File: src/rtl/edge_seq_pkg.sv
// Shared types for the edge_counter_sequencer slice.
// Holds the FSM state enum, the readout word selector and default widths.
package edge_seq_pkg;

  localparam int CNT_W_DEF = 32;

  typedef enum logic [2:0] {
    IDLE    = 3'd0,
    CLEAR   = 3'd1,
    RUN     = 3'd2,
    SNAP    = 3'd3,
    READOUT = 3'd4
  } seq_state_e;

  typedef enum logic [1:0] {
    SEL_D1 = 2'd0,
    SEL_D2 = 2'd1,
    SEL_D3 = 2'd2
  } rd_sel_e;

endpackage

File: src/rtl/edge_seq_rd_if.sv
// Readout stream: valid/ready word port with channel, selector and last flag.
// master drives valid/data/ch/sel/last and samples ready; slave is the consumer.
interface edge_seq_rd_if
  import edge_seq_pkg::*;
#(
  parameter int CNT_W = CNT_W_DEF,
  parameter int CH_W  = 2
);

  logic             valid;
  logic             ready;
  logic [CNT_W-1:0] data;
  logic [CH_W-1:0]  ch;
  logic [1:0]       sel;
  logic             last;

  modport master (
    output valid, data, ch, sel, last,
    input  ready
  );

  modport slave (
    input  valid, data, ch, sel, last,
    output ready
  );

endinterface

File: src/rtl/edge_seq_readout.sv
// Snapshot registers and valid/ready word walker for the sequencer.
// Ports: clk, rst_n, clr (drop stream), snap (capture), en (channel mask),
//   d1/d2/d3 (packed counts), rd (stream master), fin (last word accepted).
module edge_seq_readout
  import edge_seq_pkg::*;
#(
  parameter int NUM_CH = 4,
  parameter int CNT_W  = CNT_W_DEF
) (
  input  logic                    clk,
  input  logic                    rst_n,
  input  logic                    clr,
  input  logic                    snap,
  input  logic [NUM_CH-1:0]       en,
  input  logic [NUM_CH*CNT_W-1:0] d1,
  input  logic [NUM_CH*CNT_W-1:0] d2,
  input  logic [NUM_CH*CNT_W-1:0] d3,
  edge_seq_rd_if.master           rd,
  output logic                    fin
);

  localparam int CH_W = $clog2(NUM_CH);

  logic [CNT_W-1:0] s1_q [NUM_CH];
  logic [CNT_W-1:0] s2_q [NUM_CH];
  logic [CNT_W-1:0] s3_q [NUM_CH];
  logic [CNT_W-1:0] s1_d [NUM_CH];
  logic [CNT_W-1:0] s2_d [NUM_CH];
  logic [CNT_W-1:0] s3_d [NUM_CH];

  logic            valid_q, valid_d;
  logic [CH_W-1:0] ch_q, ch_d;
  rd_sel_e         sel_q, sel_d;

  logic [CH_W-1:0] first_ch, nxt_ch;
  logic            nxt_ok, last, acc;

  // Lowest enabled channel overall and lowest one above the current word.
  always_comb begin
    first_ch = '0;
    nxt_ch   = '0;
    nxt_ok   = 1'b0;
    for (int i = NUM_CH - 1; i >= 0; i--) begin
      if (en[i]) first_ch = CH_W'(i);
      if (en[i] && i > int'(ch_q)) begin
        nxt_ch = CH_W'(i);
        nxt_ok = 1'b1;
      end
    end
  end

  assign last = (sel_q == SEL_D3) && !nxt_ok;
  assign acc  = valid_q && rd.ready;
  assign fin  = acc && last;

  always_comb begin
    valid_d = valid_q;
    ch_d    = ch_q;
    sel_d   = sel_q;
    s1_d    = s1_q;
    s2_d    = s2_q;
    s3_d    = s3_q;
    if (clr) begin
      valid_d = 1'b0;
    end else if (snap) begin
      for (int i = 0; i < NUM_CH; i++) begin
        if (en[i]) begin
          s1_d[i] = d1[i*CNT_W +: CNT_W];
          s2_d[i] = d2[i*CNT_W +: CNT_W];
          s3_d[i] = d3[i*CNT_W +: CNT_W];
        end
      end
      valid_d = 1'b1;
      ch_d    = first_ch;
      sel_d   = SEL_D1;
    end else if (acc) begin
      if (sel_q != SEL_D3) begin
        sel_d = rd_sel_e'(sel_q + 2'd1);
      end else if (nxt_ok) begin
        ch_d  = nxt_ch;
        sel_d = SEL_D1;
      end else begin
        valid_d = 1'b0;
      end
    end
  end

  always_ff @(posedge clk or negedge rst_n) begin
    if (!rst_n) begin
      valid_q <= 1'b0;
      ch_q    <= '0;
      sel_q   <= SEL_D1;
      for (int i = 0; i < NUM_CH; i++) begin
        s1_q[i] <= '0;
        s2_q[i] <= '0;
        s3_q[i] <= '0;
      end
    end else begin
      valid_q <= valid_d;
      ch_q    <= ch_d;
      sel_q   <= sel_d;
      s1_q    <= s1_d;
      s2_q    <= s2_d;
      s3_q    <= s3_d;
    end
  end

  always_comb begin
    rd.data = '0;
    if (valid_q) begin
      unique case (sel_q)
        SEL_D1:  rd.data = s1_q[ch_q];
        SEL_D2:  rd.data = s2_q[ch_q];
        default: rd.data = s3_q[ch_q];
      endcase
    end
  end

  assign rd.valid = valid_q;
  assign rd.ch    = valid_q ? ch_q : '0;
  assign rd.sel   = valid_q ? sel_q : SEL_D1;
  assign rd.last  = valid_q && last;

endmodule

File: src/rtl/edge_counter_sequencer.sv
// Run controller for NUM_CH edge_counter channels: arm, trigger broadcast,
// completion/timeout detect, snapshot and valid/ready readout stream.
// Ports: clk, rst_n, start, abort, cfg_* (run config), ch_* (channel side),
//   rd (readout stream master), busy, done, timed_out.
// Optional macro EDGE_SEQ_REARM_EN adds cfg_rearm for continuous capture.
module edge_counter_sequencer
  import edge_seq_pkg::*;
#(
  parameter int NUM_CH = 4,
  parameter int CNT_W  = CNT_W_DEF,
  parameter int TMO_W  = 32
) (
  input  logic                      clk,
  input  logic                      rst_n,
  input  logic                      start,
  input  logic                      abort,
  input  logic [NUM_CH-1:0]         cfg_ch_en,
  input  logic [$clog2(NUM_CH)-1:0] cfg_master,
  input  logic [TMO_W-1:0]          cfg_timeout,
`ifdef EDGE_SEQ_REARM_EN
  input  logic                      cfg_rearm,
`endif
  output logic [NUM_CH-1:0]         ch_enable,
  input  logic [NUM_CH-1:0]         ch_trig_out,
  output logic [NUM_CH-1:0]         ch_trig_in,
  input  logic [NUM_CH*CNT_W-1:0]   ch_d1,
  input  logic [NUM_CH*CNT_W-1:0]   ch_d2,
  input  logic [NUM_CH*CNT_W-1:0]   ch_d3,
  edge_seq_rd_if.master             rd,
  output logic                      busy,
  output logic                      done,
  output logic                      timed_out
);

  localparam int CH_W = $clog2(NUM_CH);

  seq_state_e       state_q, state_d;
  logic [NUM_CH-1:0] en_q, en_d;
  logic [CH_W-1:0]  master_q, master_d;
  logic [TMO_W-1:0] tmo_q, tmo_d;
  logic [TMO_W-1:0] cnt_q, cnt_d;
  logic             to_q, to_d;
  logic             done_q, done_d;
  logic [CNT_W-1:0] d3_prev_q [NUM_CH];
  logic [CNT_W-1:0] d3_prev_d [NUM_CH];

  logic [NUM_CH-1:0] complete;
  logic              all_done, tmo_hit, fin, rearm;

`ifdef EDGE_SEQ_REARM_EN
  assign rearm = cfg_rearm;
`else
  assign rearm = 1'b0;
`endif

  // A counting d3 moves every cycle; a nonzero value held for a cycle
  // means the channel finished (or saturated).
  always_comb begin
    complete = '0;
    for (int i = 0; i < NUM_CH; i++) begin
      d3_prev_d[i] = ch_d3[i*CNT_W +: CNT_W];
      complete[i]  = (ch_d3[i*CNT_W +: CNT_W] != '0) &&
                     (ch_d3[i*CNT_W +: CNT_W] == d3_prev_q[i]);
    end
  end

  assign all_done = &(complete | ~en_q);
  assign tmo_hit  = (tmo_q != '0) && (cnt_q == tmo_q);

  always_comb begin
    state_d  = state_q;
    en_d     = en_q;
    master_d = master_q;
    tmo_d    = tmo_q;
    cnt_d    = cnt_q;
    to_d     = to_q;
    done_d   = 1'b0;
    if (abort) begin
      state_d = IDLE;
    end else begin
      unique case (state_q)
        IDLE: begin
          if (start && (cfg_ch_en != '0)) begin
            en_d     = cfg_ch_en;
            master_d = cfg_master;
            tmo_d    = cfg_timeout;
            to_d     = 1'b0;
            state_d  = CLEAR;
          end
        end
        CLEAR: begin
          cnt_d   = '0;
          state_d = RUN;
        end
        RUN: begin
          if (all_done) begin
            state_d = SNAP;
          end else if (tmo_hit) begin
            state_d = SNAP;
            to_d    = 1'b1;
          end else begin
            cnt_d = cnt_q + TMO_W'(1);
          end
        end
        SNAP: state_d = READOUT;
        READOUT: begin
          if (fin) begin
            done_d  = 1'b1;
            state_d = rearm ? CLEAR : IDLE;
          end
        end
        default: state_d = IDLE;
      endcase
    end
  end

  always_ff @(posedge clk or negedge rst_n) begin
    if (!rst_n) begin
      state_q  <= IDLE;
      en_q     <= '0;
      master_q <= '0;
      tmo_q    <= '0;
      cnt_q    <= '0;
      to_q     <= 1'b0;
      done_q   <= 1'b0;
      for (int i = 0; i < NUM_CH; i++) d3_prev_q[i] <= '0;
    end else begin
      state_q   <= state_d;
      en_q      <= en_d;
      master_q  <= master_d;
      tmo_q     <= tmo_d;
      cnt_q     <= cnt_d;
      to_q      <= to_d;
      done_q    <= done_d;
      d3_prev_q <= d3_prev_d;
    end
  end

  always_comb begin
    ch_enable = '0;
    if (state_q == RUN || state_q == SNAP) ch_enable = en_q;
  end

  always_comb begin
    ch_trig_in = '0;
    if (state_q == RUN) begin
      for (int i = 0; i < NUM_CH; i++) begin
        ch_trig_in[i] = ch_trig_out[master_q] & en_q[i] &
                        (CH_W'(i) != master_q);
      end
    end
  end

  edge_seq_readout #(
    .NUM_CH (NUM_CH),
    .CNT_W  (CNT_W)
  ) u_readout (
    .clk   (clk),
    .rst_n (rst_n),
    .clr   (abort),
    .snap  (state_q == SNAP),
    .en    (en_q),
    .d1    (ch_d1),
    .d2    (ch_d2),
    .d3    (ch_d3),
    .rd    (rd),
    .fin   (fin)
  );

  assign busy      = (state_q != IDLE);
  assign done      = done_q;
  assign timed_out = to_q;

endmodule

File: src/flat_wrapper.sv
// flat-port wrapper written by rule: the top's interface ports become plain ports
module edge_counter_sequencer_flat import edge_seq_pkg::*;
#(
  parameter int NUM_CH = 4,
  parameter int CNT_W  = CNT_W_DEF,
  parameter int TMO_W  = 32
)
  (clk, rst_n, start, abort, cfg_ch_en, cfg_master, cfg_timeout, ch_enable, ch_trig_out, ch_trig_in, ch_d1, ch_d2, ch_d3, busy, done, timed_out, rd_valid, rd_data, rd_ch, rd_sel, rd_last, rd_ready);
  edge_seq_rd_if #(.CNT_W(CNT_W), .CH_W(2)) rd_i ();
  input  logic clk;
  input  logic rst_n;
  input  logic start;
  input  logic abort;
  input  logic [NUM_CH-1:0] cfg_ch_en;
  input  logic [$clog2(NUM_CH)-1:0] cfg_master;
  input  logic [TMO_W-1:0] cfg_timeout;
  output logic [NUM_CH-1:0] ch_enable;
  input  logic [NUM_CH-1:0] ch_trig_out;
  output logic [NUM_CH-1:0] ch_trig_in;
  input  logic [NUM_CH*CNT_W-1:0] ch_d1;
  input  logic [NUM_CH*CNT_W-1:0] ch_d2;
  input  logic [NUM_CH*CNT_W-1:0] ch_d3;
  output logic busy;
  output logic done;
  output logic timed_out;
  output wire logic [$bits(rd_i.valid)-1:0] rd_valid;
  output wire logic [$bits(rd_i.data)-1:0] rd_data;
  output wire logic [$bits(rd_i.ch)-1:0] rd_ch;
  output wire logic [$bits(rd_i.sel)-1:0] rd_sel;
  output wire logic [$bits(rd_i.last)-1:0] rd_last;
  input wire logic [$bits(rd_i.ready)-1:0] rd_ready;
  assign rd_valid = rd_i.valid;
  assign rd_data = rd_i.data;
  assign rd_ch = rd_i.ch;
  assign rd_sel = rd_i.sel;
  assign rd_last = rd_i.last;
  assign rd_i.ready = rd_ready;
  edge_counter_sequencer #(.NUM_CH(NUM_CH), .CNT_W(CNT_W), .TMO_W(TMO_W)) u_core (.clk(clk), .rst_n(rst_n), .start(start), .abort(abort), .cfg_ch_en(cfg_ch_en), .cfg_master(cfg_master), .cfg_timeout(cfg_timeout), .ch_enable(ch_enable), .ch_trig_out(ch_trig_out), .ch_trig_in(ch_trig_in), .ch_d1(ch_d1), .ch_d2(ch_d2), .ch_d3(ch_d3), .rd(rd_i), .busy(busy), .done(done), .timed_out(timed_out));
endmodule
File: config.mk
export PLATFORM = ihp-sg13g2
export DESIGN_NAME = edge_counter_sequencer_flat
export DESIGN_NICKNAME = d
export VERILOG_FILES = /design/src/rtl/edge_seq_pkg.sv /design/src/rtl/edge_seq_rd_if.sv /design/src/rtl/edge_seq_readout.sv /design/src/rtl/edge_counter_sequencer.sv /design/src/flat_wrapper.sv
export SDC_FILE = /design/constraint.sdc
export NUM_CORES = 1
export LEC_CHECK = 0
export ABC_AREA = 1
export BUFFER_PORTS_ARGS = -buffer_cell sg13g2_buf_2
export CORE_MARGIN = 20
export CORE_UTILIZATION = 58
export CTS_CLUSTER_DIAMETER = 150
export DETAILED_ROUTE_END_ITERATION = 6
export PLACE_DENSITY_LB_ADDON = 0.25
export SYNTH_ARGS = -nofsm -noshare
export SYNTH_HDL_FRONTEND = slang
export SYNTH_HIERARCHICAL = 1
export SYNTH_SLANG_ARGS = --single-unit
File: constraint.sdc
create_clock -name clk -period 2.45 [get_ports clk]
set_input_delay 0.1225 -clock clk [delete_from_list [all_inputs] [get_ports clk]]
set_output_delay 0.1225 -clock clk [all_outputs]
set_load 0.1 [all_outputs]
==> impl_metrics.yaml, run 1 <==
outcome:
  status: "complete, but fails checks"
  violations: "max-fanout violations"
global_route:
  first_global_vias: 27453
  gr-total-overflow: 0
  grt_first_pass_wirelength_microns: 226000
  antenna_found_initial: 0
  grt_usage_pct: 16.7
  grt_max_degree: 17
min_path:
  min_path_type: "in2reg"
power_and_ir_drop:
  power_switching_share_pct: 25.1
  power_w: 0.0327
  power_switching_w: 0.00820
  power.leakage_nw: 2060
  ir_drop_mv: 11.6
  powerDensity_nw_per_um2: 462
  pwr-share-seq_pct: 50.5
  intPower_w: 0.0245
  p_clk_share_pct: 26.8
  p_comb_share_pct: 22.8
critical_path:
  crit_arrival_ns: 2.51
  cp_max_fo: 8
  cp-start-kind: "primary input"
  end_kind: "flop"
  crit_type: "in2reg"
  worst_path_max_delay_cell: "dlygate4sd3_1"
  crit_top_cell: "nand2_1"
  path_cells: "dlygate4sd3_1 -> buf_2 -> xnor2_1 -> nand2_1 -> nor2_1 -> nand2_1 -> nor2_1 -> nand3_1 -> buf_1 -> nand2_1 -> nand2_1 -> nor2_1 -> nand2_1 -> nand2_1 -> buf_1 -> nor2b_1 -> nor2_1 -> nor3_1"
  cp.required_ns: 2.66
  cpPeakStageDelay_ns: 0.36
clock_tree:
  clk_path_buf_depth: 3
  cts_tree: "built"
  root_buffer: "buf_16"
  clock_latency_ns: 0.35
  h-tree-depth: 4
  cts_setup_buffers: 0
  clkSlewWorstSetupHoldPaths_ns: 0.02
  cts_buffers: 91
  clock-sinks: 592
placement:
  dp.cells: 3933
  place.gp.congestion: 0.601
  post-dp-hpwl_microns: 112000
  port_buffers: 479
  post_dp_cell_area_sq_um: 59600
routing:
  avgViaCountPerCell: 6.33
  drt-metal2-wl_microns: 78300
  remaining_drc_errors: 0
  vias: 28189
  first_pass_iters: 5
  drt-wirelength-per-cell_microns: 35.7
  metal3WireLength_microns: 66900
  wirelength_microns: 159000
  dr.first_iter.drc_count: 2322
  top_layer_used: "Metal5"
  ant_nets: 0
  wl_metal4_microns: 13000
cells_and_area:
  antennaDiodeCount: 0
  area_delta_synth_final_pct: 29.2
  drive_gt1_share_pct: 14.6
  layout.nets: 4881
  stdcell_count: 4454
  fin_area_sq_um: 70900
floorplan:
  rows: 80
  taps: 0
  ios: 480
  die_area_sq_um: 121000
  start_util_pct: 59.1
  coreArea_sq_um: 92900
  die_h_microns: 348
  die_x_microns: 348
synthesis:
  synth_nets: 3706
  synth_seq_cells: 592
  syn_inst: 3275
  synth_warnings: 5
  yosysSeqAreaShare_pct: 52.9
  syn_avg_cell_area_sq_um: 16.8
  synth_ff_type: "dfrbpq_1"
  syn-cell-area_sq_um: 54900
  ys_types: 32
timing:
  slew_headroom_pct: 83.5
  fin_crit_ns: 2.30
  whs_ns: 0.166
  worst_slew_pin_slew_ns: 0.413
  skew_ns: 0.0154
  fin_crit_sh_pct: 93.9
  drv_slew: 0
  hold_viol: 0
  finalSetupViolCount: 0
  tns_ns: 0
  rsz0062_at_grt: "false"
  fmax_mhz: 435
  fanout_violations: 1
flow_run:
  maxCapViolCount: 0
-- sequential cells by signal, summed over array words and instances, names as in the netlist, 2 cells and up --
name and flops:
u_core/tmo_q 32, u_core/u_readout/s3_q 128, u_core/cnt_q 32, u_core/state_q 3
u_core/u_readout/s2_q 128, u_core/master_q 2, u_core/d3_prev_q 128, u_core/u_readout/ch_q 2
u_core/u_readout/sel_q 2, u_core/en_q 4, u_core/u_readout/s1_q 128
-- final cells by class --
cell class	count	area [sq um]
clock buffer	97	4400
fill	3574	22000
inverter	306	1700
multi-input combinational	2209	20800
sequential	592	29000
timing repair buffer	1250	15000
-- synth_stat cells (53+ instances only) --
library cell	number	area, sq um
nor2_1	402	2920
nand2b_1	105	953
xnor2_1	123	1790
dfrbpq_1	592	29000
buf_4	53	769
nand2_1	680	4940
nor2b_1	112	1020
nand3_1	122	1110
inv_1	302	1640
o21ai_1	57	517
a21oi_1	282	2560
mux2_1	191	3470
buf_8	58	1370
-- layer usage --
layer	up-vias	track usage (%)
Metal5	-	0.255
Metal4	32	1.93
Metal1	13230	-
Metal3	1575	25.1
Metal2	13352	41.4
-- per-stage QoR --
stage	util (%)	setup slack, ns
final	76.3	0.149
after global routing	76.3	0.00694
after CTS	76.3	0.0388
after detailed placement	64.1	0.421
after global placement	64.1	0.427
after floorplan	-	0.534
-- power by group through the flow --
stage / Clock, W / Combinational (W) / Sequential, W
after global placement: 0 / 0.00656 / 0.0165
after CTS: 0.00862 / 0.00716 / 0.0165
after floorplan: 0 / 0.00489 / 0.0162
after global routing: 0.00905 / 0.00809 / 0.0166
final: 0.00877 / 0.00745 / 0.0165
after detailed placement: 0 / 0.00668 / 0.0165
-- final timing paths --
kind | start | end | slack, ns | cells past startpoint
min | start | u_core/timed_out | 0.17 | 4
max reg2reg | u_core/d3_prev_q[60] | u_core/cnt_q[14] | 0.20 | 16
min in group asynchronous | rst_n | u_core/u_readout/s2_q[116] | 0.28 | 2
min reg2reg | u_core/u_readout/s2_q[3] | u_core/u_readout/s2_q[3] | 0.29 | 2
max | ch_d3[92] | u_core/cnt_q[14] | 0.15 | 18
max in group asynchronous | rst_n | u_core/u_readout/s2_q[60] | 1.41 | 6
-- cell usage in the layout (no fill, tap or decap), types with 2 or more instances in the layout --
| cell | n |
|---|---|
| nand2b_1 | 105 |
| buf_4 | 7 |
| nand2_2 | 12 |
| xor2_1 | 17 |
| buf_8 | 7 |
| mux2_1 | 191 |
| nor2_1 | 402 |
| nor2b_2 | 7 |
| or4_1 | 4 |
| nand2_1 | 680 |
| nor2_2 | 8 |
| buf_2 | 471 |
| buf_16 | 124 |
| nor4_1 | 36 |
| nand4_1 | 10 |
| inv_8 | 2 |
| buf_1 | 314 |
| nor2b_1 | 108 |
| dfrbpq_1 | 591 |
| xnor2_1 | 123 |
| inv_1 | 302 |
| nor3_2 | 6 |
| a21oi_1 | 282 |
| nand3_1 | 122 |
| a22oi_1 | 9 |
| dlygate4sd3_1 | 424 |
| nand3b_1 | 5 |
| o21ai_1 | 57 |
| nor3_1 | 23 |
-- what timing repair did --
action | CTS | global route
endpoints found under the hold margin | 545 | 1
hold buffers | 423 | 1
resized for setup | 0 | 6
setup endpoints to repair | 0 | 7
-- kinds of logic after synthesis --
family	synth area share, %
buf+inv	9.20
mux	6.32
compound gates	5.81
xor+xnor	3.70
flops	52.9
simple gates	22.1
-- worst max-delay path: cells and delay by family --
family,cells,cell delay (ns)
buffers and inverters,4,0.92
XOR/XNOR,1,0.15
AND/OR/NAND/NOR,13,1.33
Power figures use the tool's default switching activity.
==> run 2: changes to the inputs <==
CORE_MARGIN = not set   (was 20)
==> run 2 against run 1 <==
The run still ends with max-fanout violations unresolved; routed wire length shrank 0.41%; largest power group unchanged; combinational power is 0.5% higher; total power rose by 0.14%; utilization shrank 0.064 points.
==> impl_metrics.yaml, run 2 (synthesis gave the netlist of run 1 again) <==
power_and_ir_drop:
  powerDensity_nw_per_um2: 463
  power_switching_share_pct: 25.2
  p_clk_share_pct: 26.8
  power_switching_w: 0.00827
  pwr-share-seq_pct: 50.4
  power.leakage_nw: 2050
  intPower_w: 0.0245
  p_comb_share_pct: 22.8
  ir_drop_mv: 17.1
timing:
  fin_crit_sh_pct: 94.7
  finalSetupViolCount: 0
  fin_crit_ns: 2.32
  rsz0062_at_grt: "false"
  slew_headroom_pct: 83.7
  hold_viol: 0
  skew_ns: 0.0128
  tns_ns: 0
  worst_slew_pin_slew_ns: 0.407
  fanout_violations: 1
  fmax_mhz: 431
  drv_slew: 0
clock_tree:
  clock_latency_ns: 0.34
  cts_tree: "built"
  cts_setup_buffers: 0
  root_buffer: "buf_16"
  h-tree-depth: 4
  clock-sinks: 592
  cts_buffers: 91
  clk_path_buf_depth: 3
  clkSlewWorstSetupHoldPaths_ns: 0.03
cells_and_area:
  drive_gt1_share_pct: 14.3
  layout.nets: 4880
  layout_common_cells: "nand2_1, dfrbpq_1, buf_2"
  antennaDiodeCount: 0
  fillers: 3595
  multi_input_area_sq_um: 20800
  stdcell_count: 4453
  final_common_cell: "nand2_1"
  seq_area_sq_um: 29000
  area_delta_synth_final_pct: 29.1
routing:
  drt-wirelength-per-cell_microns: 35.6
  top_layer_used: "Metal5"
  metal3WireLength_microns: 66900
  remaining_drc_errors: 0
  drt-metal2-wl_microns: 77400
  wl_metal4_microns: 13600
  first_pass_iters: 5
  dr.first_iter.drc_count: 2613
  ant_nets: 0
  wirelength_microns: 158000
  avgViaCountPerCell: 6.32
  vias: 28125
global_route:
  grt_max_degree: 17
  antenna_found_initial: 0
  grt_usage_pct: 17.3
  gr-total-overflow: 0
  grt_first_pass_wirelength_microns: 226000
  first_global_vias: 27823
critical_path:
  cp_max_fo: 8
  crit_path_start: "ch_d3[93]"
  cp.required_ns: 2.63
  crit_type: "in2reg"
  cp-start-kind: "primary input"
  end_kind: "flop"
  crit_arrival_ns: 2.50
  r2r-start: "u_core/d3_prev_q[34]"
placement:
  dp.cells: 3932
  post-dp-hpwl_microns: 111000
  place.gp.congestion: 0.588
  port_buffers: 479
floorplan:
  die_area_sq_um: 117000
  rows: 80
  coreArea_sq_um: 92900
  die_x_microns: 343
  taps: 0
  start_util_pct: 59.1
  ios: 480
  die_h_microns: 343
outcome:
  status: "complete, but fails checks"
  violations: "max-fanout violations"
flow_run:
  maxCapViolCount: 0
min_path:
  min_path_type: "in2reg"
  min_from: "ch_d1[59]"
==> run 2: cell count changes in the layout (fill, tap and decap cells not counted), sizes merged <==
cell and change:
buf -1
==> run 2: worst paths after layout <==
kind                                              to  slack [ns]  cells past startpoint
min in group asynchronous            u_core/cnt_q[9]        0.21                      2
max                                  u_core/cnt_q[9]        0.13                     16
min                        u_core/u_readout/s1_q[91]        0.08                      3
min reg2reg                u_core/u_readout/s2_q[17]        0.29                      2
max in group asynchronous  u_core/u_readout/s3_q[68]        1.38                      5
max reg2reg                          u_core/cnt_q[9]        0.19                     16
==> run 2: metrics by stage <==
step	power, W	instance area, sq um	util (%)	setup WS [ns]	hold slack [ns]
2_1_floorplan	0.0211	54900	-	0.534	0.155
3_3_place_gp	0.0231	59500	64.0	0.380	0.234
3_5_place_dp	0.0232	59500	64.0	0.258	0.236
4_1_cts	0.0323	70800	76.2	0.0304	0.00369
5_1_grt	0.0339	70800	76.3	0.00382	0.0348
6_report	0.0328	70800	76.3	0.131	0.0805
==> run 2: cell type report <==
cell class                 instances  share of cell area, %
multi-input combinational       2209                   29.4
timing repair buffer            1249                   21.0
sequential                       592                   40.9
clock buffer                      97                   6.21
inverter                         306                   2.40
==> run 2: power by group through the flow <==
stage,Sequential (W),Combinational [W],Clock [W]
global route,0.0166,0.00813,0.00909
detailed placement,0.0165,0.00670,0
floorplan,0.0162,0.00489,0
CTS,0.0164,0.00718,0.00866
global placement,0.0165,0.00659,0
finish,0.0165,0.00749,0.00879
==> run 2: repair_timing <==
action | CTS | global route
endpoints found under the setup margin | 0 | 22
gates resized for setup | 0 | 6
hold buffers | 424 | 0
endpoints found under the hold margin | 542 | 0
==> run 2: per-layer routing <==
layer   vias to the layer above  global-route usage (%)
Metal1                    13205                       -
Metal2                    13320                    42.0
Metal3                     1556                    26.0
Metal4                       44                    2.67
Metal5                        -                  0.0848
==> run 2: worst max-delay path, stage by stage <==
cell and delay [ns]:
dlygate4sd3_1 0.38, buf_2 0.11, xnor2_1 0.13, nand2_1 0.11, nor2_1 0.11, nand2_1 0.07, nor2_1 0.08, nand3_1 0.33
nand2_1 0.09, nand2_1 0.08, nor2_1 0.15, nand2_1 0.11, nand2_1 0.19, buf_2 0.19, nor2_1 0.09, nor3_1 0.16
==> run 3: changes to the inputs <==
clock period = 2.6 ns   (was 2.45 ns; I/O delays follow)
==> run 3 against run 2 <==
Routed wire length decreased by 1.4%; via count decreased by 0.71%; cell area is 0.36% lower; the run still ends with max-fanout violations unresolved; largest power group unchanged.
==> impl_metrics.yaml, run 3 (synthesis gave the netlist of run 1 again) <==
outcome:
  status: "complete, but fails checks"
  violations: "max-fanout violations"
critical_path:
  end_kind: "output pin"
  worst_path_max_delay_cell: "dfrbpq_1"
  cp-start-kind: "flop"
  crit_type: "reg2out"
  crit_arrival_ns: 2.31
  path_cells: "buf_1 -> buf_1 -> buf_1 -> buf_1 -> nor2_1 -> nor2b_1 -> nand2_1 -> nand2_1 -> nand2_1 -> nand2_1 -> nor2b_1 -> nor2b_1 -> buf_16"
  cp.required_ns: 2.47
  cpPeakStageDelay_ns: 0.37
  cp_max_fo: 8
timing:
  slew_headroom_pct: 83.7
  hold_viol: 0
  fmax_mhz: 409
  finalSetupViolCount: 0
  fin_crit_sh_pct: 94.0
  tns_ns: 0
  drv_slew: 0
  fin_crit_ns: 2.44
  rsz0062_at_grt: "false"
  worst_slew_pin_slew_ns: 0.408
  fanout_violations: 1
  skew_ns: 0.0243
  setup_ws_ns: 0.156
global_route:
  grt_first_pass_wirelength_microns: 223000
  gr-total-overflow: 0
  grt_usage_pct: 17.0
  grt_max_degree: 17
  use_metal3_pct: 26.1
  first_global_vias: 27564
  antenna_found_initial: 1
  grtUsagemetal4_pct: 1.95
  gr-usage-metal2_pct: 41.4
  top_usage_layer: "Metal2"
placement:
  port_buffers: 479
  dp.cells: 3933
  post-place-ws_ns: 0.455
  post-dp-hpwl_microns: 111000
  place.gp.congestion: 0.587
clock_tree:
  clkSlewWorstSetupHoldPaths_ns: 0.02
  h-tree-depth: 4
  cts_tree: "built"
  clock_latency_ns: 0.35
  clock-sinks: 592
  cts_buffers: 91
  root_buffer: "buf_16"
  cts.repair.resized: 0
  clk_path_buf_depth: 3
floorplan:
  start_util_pct: 59.1
  rows: 80
  die_area_sq_um: 117000
  taps: 0
  coreArea_sq_um: 92900
  die_h_microns: 343
  die_x_microns: 343
  ios: 480
power_and_ir_drop:
  p_comb_share_pct: 22.7
  p_clk_share_pct: 26.8
  power.leakage_nw: 2060
  ir_drop_mv: 16.3
  power_switching_w: 0.00773
  power_switching_share_pct: 25.1
  pwr-share-seq_pct: 50.5
  power_w: 0.0308
  powerDensity_nw_per_um2: 437
  intPower_w: 0.0231
min_path:
  min_path_type: "in2reg"
cells_and_area:
  utilization_pct: 76.0
  area_delta_synth_final_pct: 28.7
  layout.nets: 4880
  final_common_cell: "nand2_1"
  drive_gt1_share_pct: 14.2
  stdcell_count: 4454
  layout_common_cells: "nand2_1, dfrbpq_1, buf_2"
routing:
  drt-wirelength-per-cell_microns: 35.1
  remaining_drc_errors: 0
  vias: 27925
  avgViaCountPerCell: 6.27
  dr.first_iter.drc_count: 2429
  ant_nets: 0
  wirelength_microns: 156000
  first_pass_iters: 5
flow_run:
  maxCapViolCount: 0
## run 3: power groups by stage
stage | registers (W) | logic, W | clock network (W)
floorplan | 0.0153 | 0.00461 | 0
global placement | 0.0155 | 0.00619 | 0
detailed placement | 0.0156 | 0.00629 | 0
CTS | 0.0155 | 0.00674 | 0.00817
global route | 0.0157 | 0.00759 | 0.00855
finish | 0.0156 | 0.00701 | 0.00826
## run 3: worst max-delay path: cells and delay by family, from the launching register on
family / cells / cell delay (ns)
and+or+nand+nor: 8 / 0.63
buffers and inverters: 5 / 0.97
DFF: 1 / 0.37
## run 3: per-stage QoR
step                      hold slack [ns]  instance area, sq um
after floorplan                     0.162                 54900
after global placement              0.245                 59300
after detailed placement            0.245                 59300
after CTS                         0.00832                 70600
after global routing               0.0662                 70600
final                              0.0595                 70600
## run 3: area by class of cell
cell class	count	area, sq um
Timing Repair Buffer	1249	14700
Clock buffer	97	4400
Inverter	306	1700
Fill cell	3626	22300
Antenna cell	1	5.44
Sequential cell	592	29000
Multi-Input combinational cell	2209	20800
## run 3: what timing repair did
item,CTS,global route
setup buffers,0,0
endpoints found under the hold margin,541,0
hold buffers,423,0
## run 3: final timing paths
kind	from	to	slack, ns	cells after the start
worst max-delay path	u_core/u_readout/ch_q[0]	rd_data[7]	0.16	13
worst min-delay path	ch_d1[48]	u_core/u_readout/s1_q[80]	0.06	3
worst max register to register	u_core/d3_prev_q[35]	u_core/cnt_q[2]	0.34	15
worst min register to register	u_core/u_readout/s2_q[9]	u_core/u_readout/s2_q[9]	0.29	2
max in group asynchronous	rst_n	u_core/tmo_q[1]	1.58	5
min in group asynchronous	rst_n	u_core/u_readout/s2_q[15]	0.28	2
## run 3: metal layers
layer   vias to the layer above  wire, microns
Metal4                       12          12300
Metal5                        -            210
Metal2                    13267          76400
Metal3                     1422          67300
Metal1                    13224              -
